**src/rtl/uart_pkg.sv**
```systemverilog
// Shared UART definitions: receiver/transmitter state encoding and default bit timing.
package uart_pkg;

  localparam int unsigned CLKS_PER_BIT_DEF = 104;

  typedef enum logic [2:0] {
    ST_IDLE    = 3'd0,
    ST_START   = 3'd1,
    ST_DATA    = 3'd2,
    ST_STOP    = 3'd3,
    ST_RECOVER = 3'd4
  } uart_state_e;

endpackage

```
**src/rtl/sync_2ff.sv**
```systemverilog
// Two-flop synchronizer for a single asynchronous bit, with parameterised reset value.
module sync_2ff #(
  parameter logic RST_VAL = 1'b1
) (
  input  logic clk,
  input  logic rstn,
  input  logic d,
  output logic q
);

  logic meta;

  always_ff @(posedge clk or negedge rstn) begin
    if (!rstn) begin
      meta <= RST_VAL;
      q    <= RST_VAL;
    end else begin
      meta <= d;
      q    <= meta;
    end
  end

endmodule

```
**src/rtl/uart_rx.sv**
```systemverilog
// 8N1 UART receiver: centre-sampled, LSB first, with framing-error detection and break recovery.
module uart_rx
  import uart_pkg::*;
#(
  parameter int unsigned CLKS_PER_BIT = CLKS_PER_BIT_DEF
) (
  input  logic       clk,
  input  logic       rstn,
  input  logic       enable,
  input  logic       rx,
  output logic [7:0] data,
  output logic       valid,
  output logic       frame_err,
  output logic       busy
);

  localparam int unsigned CNT_W = $clog2(CLKS_PER_BIT);
  localparam logic [CNT_W-1:0] CNT_HALF = CNT_W'(CLKS_PER_BIT / 2 - 1);
  localparam logic [CNT_W-1:0] CNT_LAST = CNT_W'(CLKS_PER_BIT - 1);

  if (CLKS_PER_BIT < 4) begin : g_bad_clks_per_bit
    $error("uart_rx: CLKS_PER_BIT must be at least 4");
  end

  logic             rx_s;
  uart_state_e      state_q, state_d;
  logic [CNT_W-1:0] cnt_q, cnt_d;
  logic [2:0]       idx_q, idx_d;
  logic [7:0]       shreg_q, shreg_d;
  logic [7:0]       data_d;
  logic             valid_d, ferr_d;

  sync_2ff #(.RST_VAL(1'b1)) u_sync (
    .clk  (clk),
    .rstn (rstn),
    .d    (rx),
    .q    (rx_s)
  );

  always_ff @(posedge clk or negedge rstn) begin
    if (!rstn) begin
      state_q   <= ST_IDLE;
      cnt_q     <= '0;
      idx_q     <= '0;
      shreg_q   <= '0;
      data      <= '0;
      valid     <= 1'b0;
      frame_err <= 1'b0;
      busy      <= 1'b0;
    end else begin
      state_q   <= state_d;
      cnt_q     <= cnt_d;
      idx_q     <= idx_d;
      shreg_q   <= shreg_d;
      data      <= data_d;
      valid     <= valid_d;
      frame_err <= ferr_d;
      busy      <= (state_d != ST_IDLE);
    end
  end

  // Next-state: counters stop at their sample point, so cnt never passes CNT_LAST.
  always_comb begin
    state_d = state_q;
    cnt_d   = cnt_q;
    idx_d   = idx_q;
    shreg_d = shreg_q;
    data_d  = data;
    valid_d = 1'b0;
    ferr_d  = 1'b0;

    if (!enable) begin
      state_d = ST_IDLE;
      cnt_d   = '0;
      idx_d   = '0;
    end else begin
      case (state_q)
        ST_IDLE: begin
          if (!rx_s) begin
            state_d = ST_START;
            cnt_d   = '0;
          end
        end
        ST_START: begin
          if (cnt_q == CNT_HALF) begin
            cnt_d   = '0;
            idx_d   = '0;
            state_d = rx_s ? ST_IDLE : ST_DATA;
          end else begin
            cnt_d = cnt_q + CNT_W'(1);
          end
        end
        ST_DATA: begin
          if (cnt_q == CNT_LAST) begin
            shreg_d[idx_q] = rx_s;
            cnt_d          = '0;
            idx_d          = idx_q + 3'd1;
            if (idx_q == 3'd7) state_d = ST_STOP;
          end else begin
            cnt_d = cnt_q + CNT_W'(1);
          end
        end
        ST_STOP: begin
          if (cnt_q == CNT_LAST) begin
            cnt_d = '0;
            if (rx_s) begin
              data_d  = shreg_q;
              valid_d = 1'b1;
              state_d = ST_IDLE;
            end else begin
              ferr_d  = 1'b1;
              state_d = ST_RECOVER;
            end
          end else begin
            cnt_d = cnt_q + CNT_W'(1);
          end
        end
        ST_RECOVER: begin
          if (rx_s) state_d = ST_IDLE;
        end
        default: begin
          state_d = ST_IDLE;
          cnt_d   = '0;
          idx_d   = '0;
        end
      endcase
    end
  end

endmodule

```
**config.mk**
```make
export PLATFORM = asap7
export DESIGN_NAME = uart_rx
export DESIGN_NICKNAME = d
export VERILOG_FILES = /design/src/rtl/uart_pkg.sv /design/src/rtl/sync_2ff.sv /design/src/rtl/uart_rx.sv
export SDC_FILE = /design/constraint.sdc
export NUM_CORES = 1
export LEC_CHECK = 0
export BUFFER_PORTS_ARGS = -buffer_cell BUFx2_ASAP7_75t_R
export CORE_ASPECT_RATIO = 0.8
export CORE_MARGIN = 0.75
export CORE_UTILIZATION = 44
export CORNER = TC
export CTS_CLUSTER_SIZE = 25
export DETAILED_ROUTE_END_ITERATION = 12
export SYNTH_ARGS = -nofsm -noshare
export SYNTH_HDL_FRONTEND = slang
export SYNTH_SLANG_ARGS = --single-unit
```
**constraint.sdc**
```tcl
# times in ps, capacitances in fF
create_clock -name clk -period 774 [get_ports clk]
set_clock_uncertainty 10 [all_clocks]
set_input_delay 38.7 -clock clk [delete_from_list [all_inputs] [get_ports clk]]
set_output_delay 38.7 -clock clk [all_outputs]
set_load 1 [all_outputs]
```
**asap7_excerpts/config.mk**
```make
# From asap7/config.mk (excerpt)
# The design's config.mk overrides what is set with ?=.
export DONT_USE_CELLS          = *x1p*_ASAP7* *xp*_ASAP7*
export DONT_USE_CELLS          += SDF* ICG*
export IO_PLACER_H             ?= M4
export IO_PLACER_V             ?= M5
export MIN_ROUTING_LAYER       ?= M2
export MIN_CLK_ROUTING_LAYER   ?= M4
export MAX_ROUTING_LAYER       ?= M7
```
**asap7_excerpts/tech.lef**
```lef
# From asap7/lef/asap7_tech_1x_201209.lef (excerpt)
LAYER M2
  TYPE ROUTING ;
  DIRECTION HORIZONTAL ;
  WIDTH 0.018 ;
  PITCH 0.045 0.036 ;
END M2
LAYER M3
  TYPE ROUTING ;
  DIRECTION VERTICAL ;
  PITCH 0.036 ;
  WIDTH 0.018 ;
END M3
LAYER M4
  TYPE ROUTING ;
  DIRECTION HORIZONTAL ;
  PITCH 0.048 ;
  WIDTH 0.024 ;
END M4
LAYER M5
  TYPE ROUTING ;
  DIRECTION VERTICAL ;
  PITCH 0.048 ;
  WIDTH 0.024 ;
END M5
LAYER M6
  TYPE ROUTING ;
  DIRECTION HORIZONTAL ;
  PITCH 0.064 ;
  WIDTH 0.032 ;
END M6
LAYER M7
  TYPE ROUTING ;
  DIRECTION VERTICAL ;
  PITCH 0.064 ;
  WIDTH 0.032 ;
  TYPE ROUTING ;
  DIRECTION VERTICAL ;
END M7
# From asap7/lef/asap7sc7p5t_28_R_1x_220121a.lef (excerpt)
SITE asap7sc7p5t
  CLASS CORE ;
  SIZE 0.054 BY 0.270 ;
END asap7sc7p5t
```
**asap7_excerpts/setRC.tcl**
```tcl
# From asap7/setRC.tcl (excerpt)
# kohm/um and fF/um, for estimates until the routed wires are extracted.
set_layer_rc -layer M2 -resistance 4.62311E-02 -capacitance 1.84542E-01
set_layer_rc -layer M3 -resistance 3.63251E-02 -capacitance 1.53955E-01
set_layer_rc -layer M4 -resistance 2.03083E-02 -capacitance 1.89434E-01
set_layer_rc -layer M5 -resistance 1.93005E-02 -capacitance 1.71593E-01
set_layer_rc -layer M6 -resistance 1.18619E-02 -capacitance 1.76146E-01
set_layer_rc -layer M7 -resistance 1.25311E-02 -capacitance 1.47030E-01
set_wire_rc -signal -resistance 3.23151E-02 -capacitance 1.73323E-01
set_wire_rc -clock -resistance 5.13971E-02 -capacitance 1.44549E-01
```
**asap7_excerpts/cells.lib**
```liberty
/* Excerpt of the cell library that the flow read, with its values unchanged. It holds, for a
   selection of cell families, the type with the most instances after synthesis (run 1). Some cells
   of the worst setup path after synthesis (run 1) are included. Delay tables are given for some
   arcs of that path. The other tables are samples, cut to their first index points. Units and
   nominal conditions, the same in each file, are given once. Other cells, attributes and tables are
   omitted. */
/* asap7/lib/NLDM/asap7sc7p5t_AO_RVT_TT_nldm_211120.lib.gz */
library (asap7sc7p5t_AO_RVT_TT_nldm_211120) {
  delay_model : table_lookup;
  capacitive_load_unit (1,ff);
  leakage_power_unit : "1pW";
  time_unit : "1ps";
  voltage_unit : "1V";
  input_threshold_pct_fall : 50;
  input_threshold_pct_rise : 50;
  nom_temperature : 25;
  nom_voltage : 0.7;
  output_threshold_pct_fall : 50;
  output_threshold_pct_rise : 50;
  slew_lower_threshold_pct_fall : 10;
  slew_lower_threshold_pct_rise : 10;
  slew_upper_threshold_pct_fall : 90;
  slew_upper_threshold_pct_rise : 90;
  operating_conditions (PVT_0P7V_25C) {
    process : 1;
    temperature : 25;
    voltage : 0.7;
  }
  cell (AOI21x1_ASAP7_75t_R) {
    area : 0.11664;
    leakage_power () {
      value : 126.959;
    }
    pin (Y) {
      direction : output;
      function : "(!A1 * !B) + (!A2 * !B)";
      max_capacitance : 23.04;
    }
    pin (A1) {
      direction : input;
      capacitance : 1.11252;
    }
    pin (A2) {
      direction : input;
      capacitance : 0.963289;
    }
    pin (B) {
      direction : input;
      capacitance : 1.13437;
    }
  }
}
/* asap7/lib/NLDM/asap7sc7p5t_INVBUF_RVT_TT_nldm_220122.lib.gz */
library (asap7sc7p5t_INVBUF_RVT_TT_nldm_211120) {
  cell (INVx1_ASAP7_75t_R) {
    area : 0.04374;
    leakage_power () {
      value : 51.1588;
    }
    pin (Y) {
      direction : output;
      function : "!A";
      max_capacitance : 46.08;
    }
    pin (A) {
      direction : input;
      capacitance : 0.619928;
    }
  }
}
/* asap7/lib/NLDM/asap7sc7p5t_SEQ_RVT_TT_nldm_220123.lib */
library (asap7sc7p5t_SEQ_RVT_TT_nldm_220123) {
  lu_table_template (delay_template_7x7) {
    variable_1 : input_net_transition;
    variable_2 : total_output_net_capacitance;
  }
  power_lut_template (passive_power_template_7x1) {
    variable_1 : input_transition_time;
  }
  cell (DFFASRHQNx1_ASAP7_75t_R) {
    area : 0.37908;
    leakage_power () {
      value : 288.555;
    }
    pin (QN) {
      direction : output;
      function : "IQN";
      max_capacitance : 46.08;
      timing () {
        related_pin : "CLK";
        timing_sense : non_unate;
        timing_type : rising_edge;
        cell_fall (delay_template_7x7) {
          index_1 ("5, 10, 20, 40, 80, 160, 320");
          index_2 ("0.72, 1.44, 2.88, 5.76, 11.52, 23.04, 46.08");
          values ( \
            "52.3163, 58.133, 67.2161, 80.6453, 102.26, 141.037, 216.121", \
            "54.0278, 59.8579, 68.9454, 82.3745, 103.994, 142.767, 217.848", \
            "57.3852, 63.2169, 72.3062, 85.7377, 107.359, 146.133, 221.215", \
            "63.0432, 68.8819, 77.9739, 91.4094, 113.046, 151.79, 226.828", \
            "71.2421, 77.1001, 86.1947, 99.6339, 121.274, 160.028, 235.072", \
            "82.509, 88.3227, 97.4044, 110.844, 132.466, 171.227, 246.26", \
            "97.6352, 103.419, 112.47, 125.896, 147.549, 186.348, 261.403" \
          );
        }
      }
    }
    pin (CLK) {
      direction : input;
      capacitance : 0.462899;
      internal_power () {
        when : "(!D * !RESETN * !SETN * !QN)";
        rise_power (passive_power_template_7x1) {
          index_1 ("5, 10, 20");
          values ( \
            "0.267014, 0.264108, 0.259228" \
          );
        }
      }
    }
    pin (D) {
      direction : input;
      capacitance : 0.561679;
    }
    pin (RESETN) {
      direction : input;
      capacitance : 0.73979;
    }
    pin (SETN) {
      direction : input;
      capacitance : 1.07945;
    }
    ff (IQN,IQNN) {
      clear : "!SETN";
      clocked_on : "CLK";
      next_state : "!D";
      preset : "!RESETN";
    }
  }
}
/* asap7/lib/NLDM/asap7sc7p5t_SIMPLE_RVT_TT_nldm_211120.lib.gz */
library (asap7sc7p5t_SIMPLE_RVT_TT_nldm_211120) {
  lu_table_template (delay_template_7x7_x1) {
    variable_1 : input_net_transition;
    variable_2 : total_output_net_capacitance;
  }
  cell (OR4x1_ASAP7_75t_R) {
    area : 0.10206;
    pin (Y) {
      direction : output;
      function : "(A) + (B) + (C) + (D)";
      max_capacitance : 46.08;
      timing () {
        related_pin : "C";
        timing_sense : positive_unate;
        timing_type : combinational;
        cell_fall (delay_template_7x7_x1) {
          index_1 ("5, 10, 20, 40, 80, 160, 320");
          index_2 ("0.72, 1.44, 2.88, 5.76, 11.52, 23.04, 46.08");
          values ( \
            "35.9731, 40.037, 46.6531, 57.6871, 77.3839, 115.103, 189.812", \
            "37.0221, 41.0928, 47.6996, 58.7343, 78.4318, 116.153, 190.878", \
            "39.0437, 43.1296, 49.7185, 60.7637, 80.4681, 118.192, 192.902", \
            "42.902, 46.9748, 53.553, 64.5761, 84.3151, 121.999, 196.723", \
            "48.9047, 53.1594, 59.9944, 71.2785, 91.1183, 128.847, 203.599", \
            "57.799, 62.252, 69.3914, 80.9664, 101.113, 139.253, 214.079", \
            "72.4638, 77.395, 85.0351, 97.0847, 117.632, 155.857, 231.049" \
          );
        }
      }
    }
    pin (A) {
      direction : input;
      capacitance : 0.596175;
    }
    pin (B) {
      direction : input;
      capacitance : 0.551855;
    }
    pin (C) {
      direction : input;
      capacitance : 0.547777;
    }
    pin (D) {
      direction : input;
      capacitance : 0.567232;
    }
  }
}
```
* Yosys cells after proc, flatten, opt, wreduce, memory -nomap -nowiden *
Index checks and enable logic that the tools add are counted.

operators by class
  add/sub/neg operators = 2
  $lt $le $gt $ge = 2
  equality and inequality tests = 12
  muxes and demuxes = 30
  reduce and logical (&&, ||, !) cells = 9

operators by type and width
  cell                                                                           count
  3-bit 2-to-1 mux                                                               11
  7-bit 2-to-1 mux                                                               4
  7-bit one-hot mux with 4 select lines                                          1
  3-bit one-hot mux with 5 select lines                                          1
  1-bit 2-to-1 mux                                                               9
  3-bit inequality test (second input constant)                                  3
  3-bit one-hot mux with 3 select lines                                          1
  8-bit bitwise mux                                                              1
  7-bit by 1-bit adder with 7-bit output (second input constant)                 1
  7-bit by 6-bit == test with 1-bit output (second input constant)               1
  7-bit == test (second input constant)                                          1
  3-bit by 2-bit == test with 1-bit output (second input constant)               2
  3-bit == test (second input constant)                                          2
  3-bit AND reduction                                                            2
  3-bit by 4-bit less-than comparator with 1-bit output (second input constant)  1
  2-bit inequality test (second input constant)                                  2
  4-bit AND reduction                                                            1
  3-bit by 1-bit adder with 3-bit output (second input constant)                 1
  1-bit demux with 3-bit select                                                  1
  3-bit by 1-bit == test with 1-bit output (second input constant)               1
  3-bit by 1-bit >= comparator with 1-bit output (second input constant)         1
  3-bit zero test                                                                1
  3-bit nonzero test                                                             1
  3-bit OR reduction                                                             1
  other kinds (4)                                                                4

storage, ports and cells
  flip-flop bits (word level) = 34

* Longest topological paths before layout *
Gate-level depths: netlist (run 1).

  depth in word-level cells = 6
  gate-level depth with buffers = 7
  depth with buffers taken out = 5

* Hierarchy *
From an unflattened synthesis (run 1), not the netlist that was laid out.

second synthesis, totals
  cells, all modules = 191
  area total of the unflattened synthesis = 27.119 um^2

by module, submodules not included
  module    instances  cells an instance  area an instance (um^2)  seq. area each (um^2)
  uart_rx   1          186                26.171                   12.131
  sync_2ff  1          5                  0.948                    0.758

* Least setup slack after synthesis (run 1) *
Ideal clock, no wire load.

  kind = reg-to-reg
  start = reg cnt_q[1]
  end = reg data[0]
  setup time = 24.7 ps
  arrival time = 303.5 ps
  required time = 739.3 ps
  path slack = 435.8 ps
  stages on the path, launching flop included = 7
  clock period less this slack = 338.2 ps
  cells stage by stage = DFFASRHQNx1 OR3x1 OR5x1 BUFx6f OR4x1 AND2x2 AOI21x1

on the way
  word-level cells in the longest chain between the ends = 2

RTL lines
  element                        line            source
  start, declared                uart_rx.sv:27   logic [CNT_W-1:0] cnt_q, cnt_d;
  start signal, assigned         uart_rx.sv:52   cnt_q <= cnt_d;
  7-bit == test                  uart_rx.sv:104  if (cnt_q == CNT_LAST) begin
  4-bit AND reduction (no line)  -
  end signal, assigned           uart_rx.sv:55   data <= data_d;
  end, declared                  uart_rx.sv:11   output logic [7:0] data,

No other way between the ends.
A chain may end at the register's enable or synchronous reset.

* Final worst setup path (run 1) *
  start = reg cnt_q[0]
  end = reg data[2]

The elaborated chain is that of the path after synthesis.

* The excerpt's cells in the synthesized netlist (run 1) *
instances and area
  library cell      count  area of all instances (um^2)
  DFFASRHQNx1       34     12.889
  INVx1             27     1.181
  AOI21x1           13     1.516
  OR4x1             7      0.714
  other types (22)  103    10.293
  total             184    26.594

* Slew, load and delay along the worst setup path after synthesis (run 1) *
Ideal clock, no wire load.

start of the path
  kind = reg-to-reg
  clock arrival at the launching flip-flop = 0.0 ps

arc by arc
  library cell  arc        edges         input slew (ps)  load (fF)  arc delay (ps)  arrival at the output (ps)
  DFFASRHQNx1   CLK to QN  rise to fall  0.0              4.65       73.7            73.7
  OR3x1         B to Y     fall to fall  49.4             3.17       47.8            121.5
  OR5x1         E to Y     fall to fall  28.6             2.75       61.0            182.5
  BUFx6f        A to Y     fall to fall  30.7             6.58       27.3            209.8
  OR4x1         C to Y     fall to fall  12.8             4.21       53.4            263.2
  AND2x2        B to Y     fall to fall  37.2             1.13       29.3            292.4
  AOI21x1       B to Y     fall to rise  9.7              0.56       11.0            303.5

at the end point
  arrival time = 303.5 ps
  required time = 739.3 ps
  path slack = 435.8 ps

==> out/results.txt, run 1 <==
top-count cell post-synth: DFFASRHQNx1
P_leak: 21.1 nW
CP endpoint kind: flip-flop
HPWL after DPL: 314 um
Final Cycle Share: 0.492
Root Driver: BUFx2
CTS tree: built
Worst R2R Path Depth: 5
largest net degree at the start of global routing: 35
unrepaired setup endpoints after global routing: false
max-slew violations: 0
TritonCTS Buffers: 5
Seq/Total Area, Yosys: 0.485
compound-gate portion of the synthesized area: 0.176
average via count per standard cell: 6.51
status: completed
aggregate negative setup slack: 0 ps
Yosys warning total: 1
cts repair resizes: 0
setup violators final: 0
WL M3: 201 um
ys flop type: DFFASRHQNx1
total global-route track usage: 0.0692
WS Path Type: flip-flop to flip-flop
Hold Worst Slack: 0.917 ps
CTS max path bufs: 2
CP max stage cell: DFFASRHQNx1
Iteration-0 DRC Markers: 40
Pre-antenna DRT Iters: 4
Antenna Nets Post-Route: 0
Cell Area, Synth: 26.6 um^2
post-synthesis share of cell area spent on xor and xnor gates: 0.00603
Post-route DRC: 0
async set or reset register ratio after synthesis: 1.00
fin nets: 235
final wirelength: 439 um
Hold Fails Final Rpt: 0
Die ar.: 86.2 um^2
Avg Cell Area, Syn: 0.145 um^2
Crit path largest cell delay: 90 ps
starting density of the core: 0.456
R2R Path Start: cnt_q[0]
Arr. time, crit path: 403 ps
WL/cell: 1.57 um
Max VDD drop: 792 uV
Post-synth top cells: DFFASRHQNx1 (34), INVx1 (27), AND2x2 (13), AOI21x1 (13), OR3x1 (11)
worst min-delay path class: primary input to asynchronous set/reset pin
first-pass GRT wire length: 746 um
fmax: 2.62 GHz
Cell Rows: 25
Synth area leaders: DFFASRHQNx1 (48%), AOI21x1 (5.7%), INVx1 (4.4%)
vias: 1,822
clk sinks: 34
Synth Register Bits: 34
WL M2: 184 um
largest family of logic cells by synthesized area: simple AND/OR/NAND/NOR gates
Unique masters post-synth: 26
adder-cell share of the synthesized area: 0
R2R Path End: data[2]
Final GP Congestion: 0.561
synth-to-layout area growth: 14.3%
MaxCap Viol Count: 0
Cell Chain, Critical Path: OR3x1, OR5x1, OR4x1, AND2x2, AOI21x1
Synth area leader: DFFASRHQNx1
share of layout cells above drive strength 1: 0.217
M4 routed WL: 43 um
Final min period: 381 ps
Clk pin slew, worst setup/hold paths: 30 ps
max_slew headroom: 0.529
Slew @ Worst Pin: 151 ps
worst skew pair latency: 51 ps
critical path peak fanout: 12
pwr/cell area: 2500 nW/um^2
Yosys top cell area share: 0.485
num ports: 15
height of the chip: 8.45 um
port bufs: 14
H-tree depth: 2
CP required: 796 ps
reg2reg setup slack: 393 ps
Startpoint Class: flip-flop
ant diodes: 0
grt total ovfl: 0
core area: 58.3 um^2
Die X: 10.2 um
post-synthesis simple-gate area fraction: 0.257
gate count after technology mapping: 184
vias in the first global route: 1,645
## worst max path at each step
stage / startpoint / endpoint / slack (ps) / cells past startpoint
finish: cnt_q[0] / data[2] / 393 / 5
global route: cnt_q[0] / data[3] / 384 / 5
CTS: cnt_q[0] / data[3] / 396 / 5
detailed placement: cnt_q[0] / data[1] / 398 / 5
global placement: cnt_q[0] / data[1] / 404 / 5
floorplan: cnt_q[1] / data[0] / 436 / 6
## area by class of cell
class / instances / area, um^2
clock buffers: 6 / 0.539
multi-input cells: 113 / 11.7
tie cells: 34 / 1.49
flip-flops and latches: 34 / 12.9
well taps: 50 / 1.46
fillers: 300 / 27.9
repair buffers: 16 / 1.17
inverters: 27 / 1.18
## metrics by stage
stage                     power (mW)  utilization  std cells  worst slack [ps]  instance area [um^2]
after floorplan               0.0483            -        217               436                  28.0
after global placement        0.0498        0.510        272               404                  29.7
after detailed placement      0.0499        0.510        272               398                  29.7
after CTS                     0.0764        0.521        280               396                  30.4
after global routing          0.0783        0.521        280               384                  30.4
final                         0.0759        0.521        280               393                  30.4
## power by group
part           internal [mW]  total (mW)  switching (mW)
clock network         0.0109      0.0269          0.0160
registers             0.0380      0.0400         0.00199
logic                0.00349     0.00901         0.00551
total                 0.0524      0.0759          0.0235
## critical path: cells and delay by family (launching register included)
family           cells  cell delay (ps)
AO/OA/AOI/OAI        1               12
flip-flops           1               90
AND/OR/NAND/NOR      4              246
## logic make-up after synthesis
logic type / after synthesis
xor gates and xnor gates: 1
and+or+nand+nor: 71
AOI/OAI and AO/OA: 41
DFF: 34
buffers and inverters: 36
other: 1
## registers in the layout, summed over array words and instances, names as in the netlist
signal and flops:
shreg_q 8, state_q 3, cnt_q 7, idx_q 3
busy 1, frame_err 1, valid 1, data 8
u_sync.q 1, u_sync.meta 1
## layout by cell type, fill, tap and decap left out
cell,n
AND2x2,13
AND2x4,2
AND3x1,7
AND4x1,5
AND5x1,2
AO21x1,6
AO221x1,1
AO32x1,1
AOI21x1,13
BUFx2,21
BUFx8,1
DFFASRHQNx1,34
INVx1,27
NAND2x1,8
NOR2x1,7
NOR3x1,1
OA211x2,6
OA21x2,4
OA31x2,1
OAI21x1,9
OR2x2,1
OR3x1,11
OR4x1,7
OR5x1,7
TIEHIx1,34
XNOR2x2,1
## metal layers
layer  part of all wire  global-route usage  up-vias
M6                    0                   0        0
M5                0.021              0.0202        0
M2                 0.42               0.172      998
M7                    0                   0        -
M3                 0.46               0.126      117
M4                0.098              0.0214       13
M1                    -                   -      694
## repair_timing
action / 4_1_cts / 5_1_grt
endpoints found under the hold margin: 1 / 0
hold buffers: 2 / 0
setup buffers: 0 / 0
Note: power is estimated with default switching activity, not from simulation.
==> inputs of run 2 (changes only) <==
Clock period 774 ps to 380 ps, I/O delays scaled along.
==> out/results.txt, run 2 (synthesis gave the netlist of run 1 again) <==
status: completed
HPWL after DPL: 337 um
top flop regs: data (8), shreg_q (8), cnt_q (7)
fin nets: 244
Root Driver: BUFx2
CP endpoint kind: flip-flop
M4 GRT Util: 0.0209
core area: 58.3 um^2
fillers: 308
M3 GRT Util: 0.144
Slew @ Worst Pin: 105 ps
Worst R2R Path Depth: 6
GRT Max-Usage Layer: M2
Iteration-0 DRC Markers: 37
max_slew headroom: 0.673
Die X: 10.2 um
Antenna Nets Post-Route: 0
clk sinks: 34
final wirelength: 474 um
WS Path Type: flip-flop to flip-flop
most frequent cells in the layout: DFFASRHQNx1 (34), TIEHIx1 (34), BUFx2 (28)
CTS max path bufs: 2
Cell Rows: 25
Final GP Congestion: 0.560
Post-route DRC: 0
grt total ovfl: 0
starting density of the core: 0.456
largest net degree at the start of global routing: 24
reg2reg setup slack: 43 ps
worst skew pair latency: 51 ps
TritonCTS Buffers: 5
critical path peak fanout: 8
MaxCap Viol Count: 0
worst min-delay path class: primary input to asynchronous set/reset pin
postcts setup bufs: 0
CTS tree: built
P_leak: 22.1 nW
Hold Fails Final Rpt: 0
Pre-antenna DRT Iters: 3
height of the chip: 8.45 um
share of layout cells above drive strength 1: 0.250
unrepaired setup endpoints after global routing: false
average via count per standard cell: 6.42
vias: 1,861
total global-route track usage: 0.0740
Die ar.: 86.2 um^2
Final min period: 337 ps
H-tree depth: 2
Arr. time, crit path: 370 ps
Finished Core Util: 0.533
M2 Track Usage GR: 0.172
Final Cycle Share: 0.887
WL/cell: 1.63 um
port bufs: 14
ant diodes: 0
synth-to-layout area growth: 16.9%
vias in the first global route: 1,661
max-slew violations: 0
aggregate negative setup slack: 0 ps
setup violators final: 0
CP required: 413 ps
Clk pin slew, worst setup/hold paths: 31 ps
Max VDD drop: 1180 uV
fmax: 2.97 GHz
num ports: 15
Startpoint Class: flip-flop
first-pass GRT wire length: 774 um
pwr/cell area: 4920 nW/um^2
==> run 2: cell types whose count changed in the layout (fill, tap and decap cells not counted), sizes merged <==
cell,before,now
BUF,22,32
==> run 2: area by class of cell <==
class                      count  area [um^2]  share of cell area
inverter                      27         1.18              0.0380
clock buffer                   7        0.510              0.0164
tie                           34         1.49              0.0478
timing repair buffer          25         1.88              0.0605
sequential                    34         12.9               0.415
tap                           50         1.46              0.0469
multi-input combinational    113         11.7               0.376
==> run 2: what timing repair did <==
item                                    in CTS  in global routing
resized for setup                            0                  0
hold endpoints to repair                    33                  0
endpoints found under the setup margin       0                  0
hold buffers                                 7                  0
==> run 2: worst paths after layout <==
check | from | endpoint
worst max-delay path | cnt_q[1] | data[7]
worst min-delay path | rstn | shreg_q[3]
worst max register to register | cnt_q[1] | data[7]
worst min register to register | u_sync.meta | u_sync.q
max in group asynchronous | rstn | shreg_q[4]
min in group clk | rx | u_sync.meta
==> run 2: routing by layer <==
metal	vias up	wire length, um	part of all wire
M1	713	-	-
M2	1041	184	0.39
M3	94	235	0.50
M4	13	42	0.089
M5	0	11	0.023
M6	0	0	0
M7	-	0	0
==> run 2: report_power, final <==
| group | leakage (nW) | total, mW | switching, mW | internal (mW) |
|---|---|---|---|---|
| clock | 0.477 | 0.0514 | 0.0328 | 0.0186 |
| combinational | 15.8 | 0.0213 | 0.0129 | 0.00839 |
| sequential | 5.85 | 0.0803 | 0.00307 | 0.0773 |
| total | 22.1 | 0.153 | 0.0487 | 0.104 |
==> run 2: worst max-delay path: stages (launching register included) <==
cell and delay (ps):
DFFASRHQNx1 65, OR3x1 45, OR5x1 74, BUFx3 35
NOR2x1 15, AND3x1 63, AOI21x1 19
==> run 2: metrics by stage <==
stage                     total power, mW  instance area, um^2  cells  hold WS [ps]  setup WS [ps]
after floorplan                    0.0984                 28.0    217         -17.7           41.8
after global placement              0.102                 30.1    276          14.6           57.6
after detailed placement            0.103                 30.1    276          14.8           52.5
after CTS                           0.154                 31.1    290          2.44           45.2
after global routing                0.159                 31.1    290         0.172           34.2
final                               0.153                 31.1    290          3.59           43.1
==> inputs of run 3 (changes only) <==
Settings changed: CORE_UTILIZATION 44 to 30.
==> out/results.txt, run 3 (synthesis gave the netlist of run 1 again) <==
pwr/cell area: 5060 nW/um^2
Finished Layout Cells: 302
share of layout cells above drive strength 1: 0.256
Root Driver: BUFx2
P_leak: 22.5 nW
H-tree depth: 2
Worst R2R Path Depth: 6
WS Path Type: flip-flop to flip-flop
height of the chip: 9.92 um
cts repair resizes: 0
Cell Rows: 30
HPWL after DPL: 334 um
design area: 31.6 um^2
WL/cell: 1.54 um
Die X: 12.0 um
WL M2: 216 um
Post-route DRC: 0
Hold Worst Slack: 3.86 ps
max-slew violations: 0
R2R Path Start: cnt_q[1]
Finished Core Util: 0.373
first-pass GRT wire length: 813 um
CP endpoint: data[6]
max_slew headroom: 0.563
Antenna Nets Post-Route: 0
CP endpoint kind: flip-flop
total global-route track usage: 0.0521
R2R Path End: data[6]
MaxCap Viol Count: 0
CP Launch Point: cnt_q[1]
setup violators final: 0
vias in the first global route: 1,745
Placed Area: 30.4 um^2
Arr. time, crit path: 372 ps
synth-to-layout area growth: 19.0%
WL M3: 203 um
TritonCTS Buffers: 5
worst slack, placed: 50.4 ps
largest net degree at the start of global routing: 33
average via count per standard cell: 6.15
port bufs: 14
M4 routed WL: 39 um
ant diodes: 0
fin nets: 246
Max VDD drop: 1660 uV
Final GP Congestion: 0.569
Slew @ Worst Pin: 140 ps
Hold Buf Count CTS: 8
starting density of the core: 0.313
CTS max path bufs: 2
Clk pin slew, worst setup/hold paths: 31 ps
fmax: 2.97 GHz
worst skew pair latency: 52 ps
Hold Fails Final Rpt: 0
aggregate negative setup slack: 0 ps
total power: 0.160 mW
core area: 84.9 um^2
status: completed
CTS tree: built
top flop regs: data (8), shreg_q (8), cnt_q (7)
CP required: 415 ps
final wirelength: 466 um
most frequent cells in the layout: DFFASRHQNx1 (34), TIEHIx1 (34), INVx1 (27), BUFx2 (27)
Final min period: 337 ps
vias: 1,856
Iteration-0 DRC Markers: 50
unrepaired setup endpoints after global routing: false
clk sinks: 34
final worst setup slack: 42.8 ps
postcts setup bufs: 0
Startpoint Class: flip-flop
worst min-delay path class: primary input to flip-flop
Final Cycle Share: 0.887
Die ar.: 119 um^2
reg2reg setup slack: 43 ps
Pre-antenna DRT Iters: 3
placed insts: 287
num ports: 15
critical path peak fanout: 9
grt total ovfl: 0
[run 3: area by class of cell]
| class | count | area (um^2) |
|---|---|---|
| Clock inverter | 1 | 0.0729 |
| Sequential cell | 34 | 12.9 |
| Timing Repair Buffer | 27 | 2.04 |
| Multi-Input combinational cell | 113 | 11.7 |
| Clock buffer | 6 | 0.539 |
| Tie cell | 34 | 1.49 |
| Tap cell | 60 | 1.75 |
| Inverter | 27 | 1.18 |
| Fill cell | 435 | 53.2 |
[run 3: power breakdown]
| group | total (mW) | switching, mW | internal (mW) |
|---|---|---|---|
| sequential | 0.0793 | 0.00205 | 0.0772 |
| combinational | 0.0229 | 0.0139 | 0.00897 |
| clock | 0.0578 | 0.0345 | 0.0233 |
| total | 0.160 | 0.0504 | 0.110 |
[run 3: worst min-delay path by stage]
stage | cells past startpoint | from | slack (ps) | to
3_5_place_dp | 1 | rx | 15 | u_sync.meta
3_3_place_gp | 1 | rx | 15 | u_sync.meta
4_1_cts | 4 | rx | 1 | u_sync.meta
2_1_floorplan | 0 | rstn | -18 | u_sync.meta
6_report | 4 | rx | 4 | u_sync.meta
5_1_grt | 4 | rx | 0.6 | u_sync.meta
[run 3: critical path, cell delays in order (launching register included)]
cell and delay (ps):
DFFASRHQNx1 67, OR3x1 45, OR5x1 77, BUFx3 36, NOR2x1 15, AND3x1 60, AOI21x1 19
[run 3: per-layer routing]
metal  part of all wire  up-vias  track usage
M1                    -      717            -
M2                 0.46     1040        0.134
M3                 0.44       86       0.0910
M4                0.084       13       0.0181
M5                0.017        0       0.0130
M6                    0        0            0
M7                    0        -            0
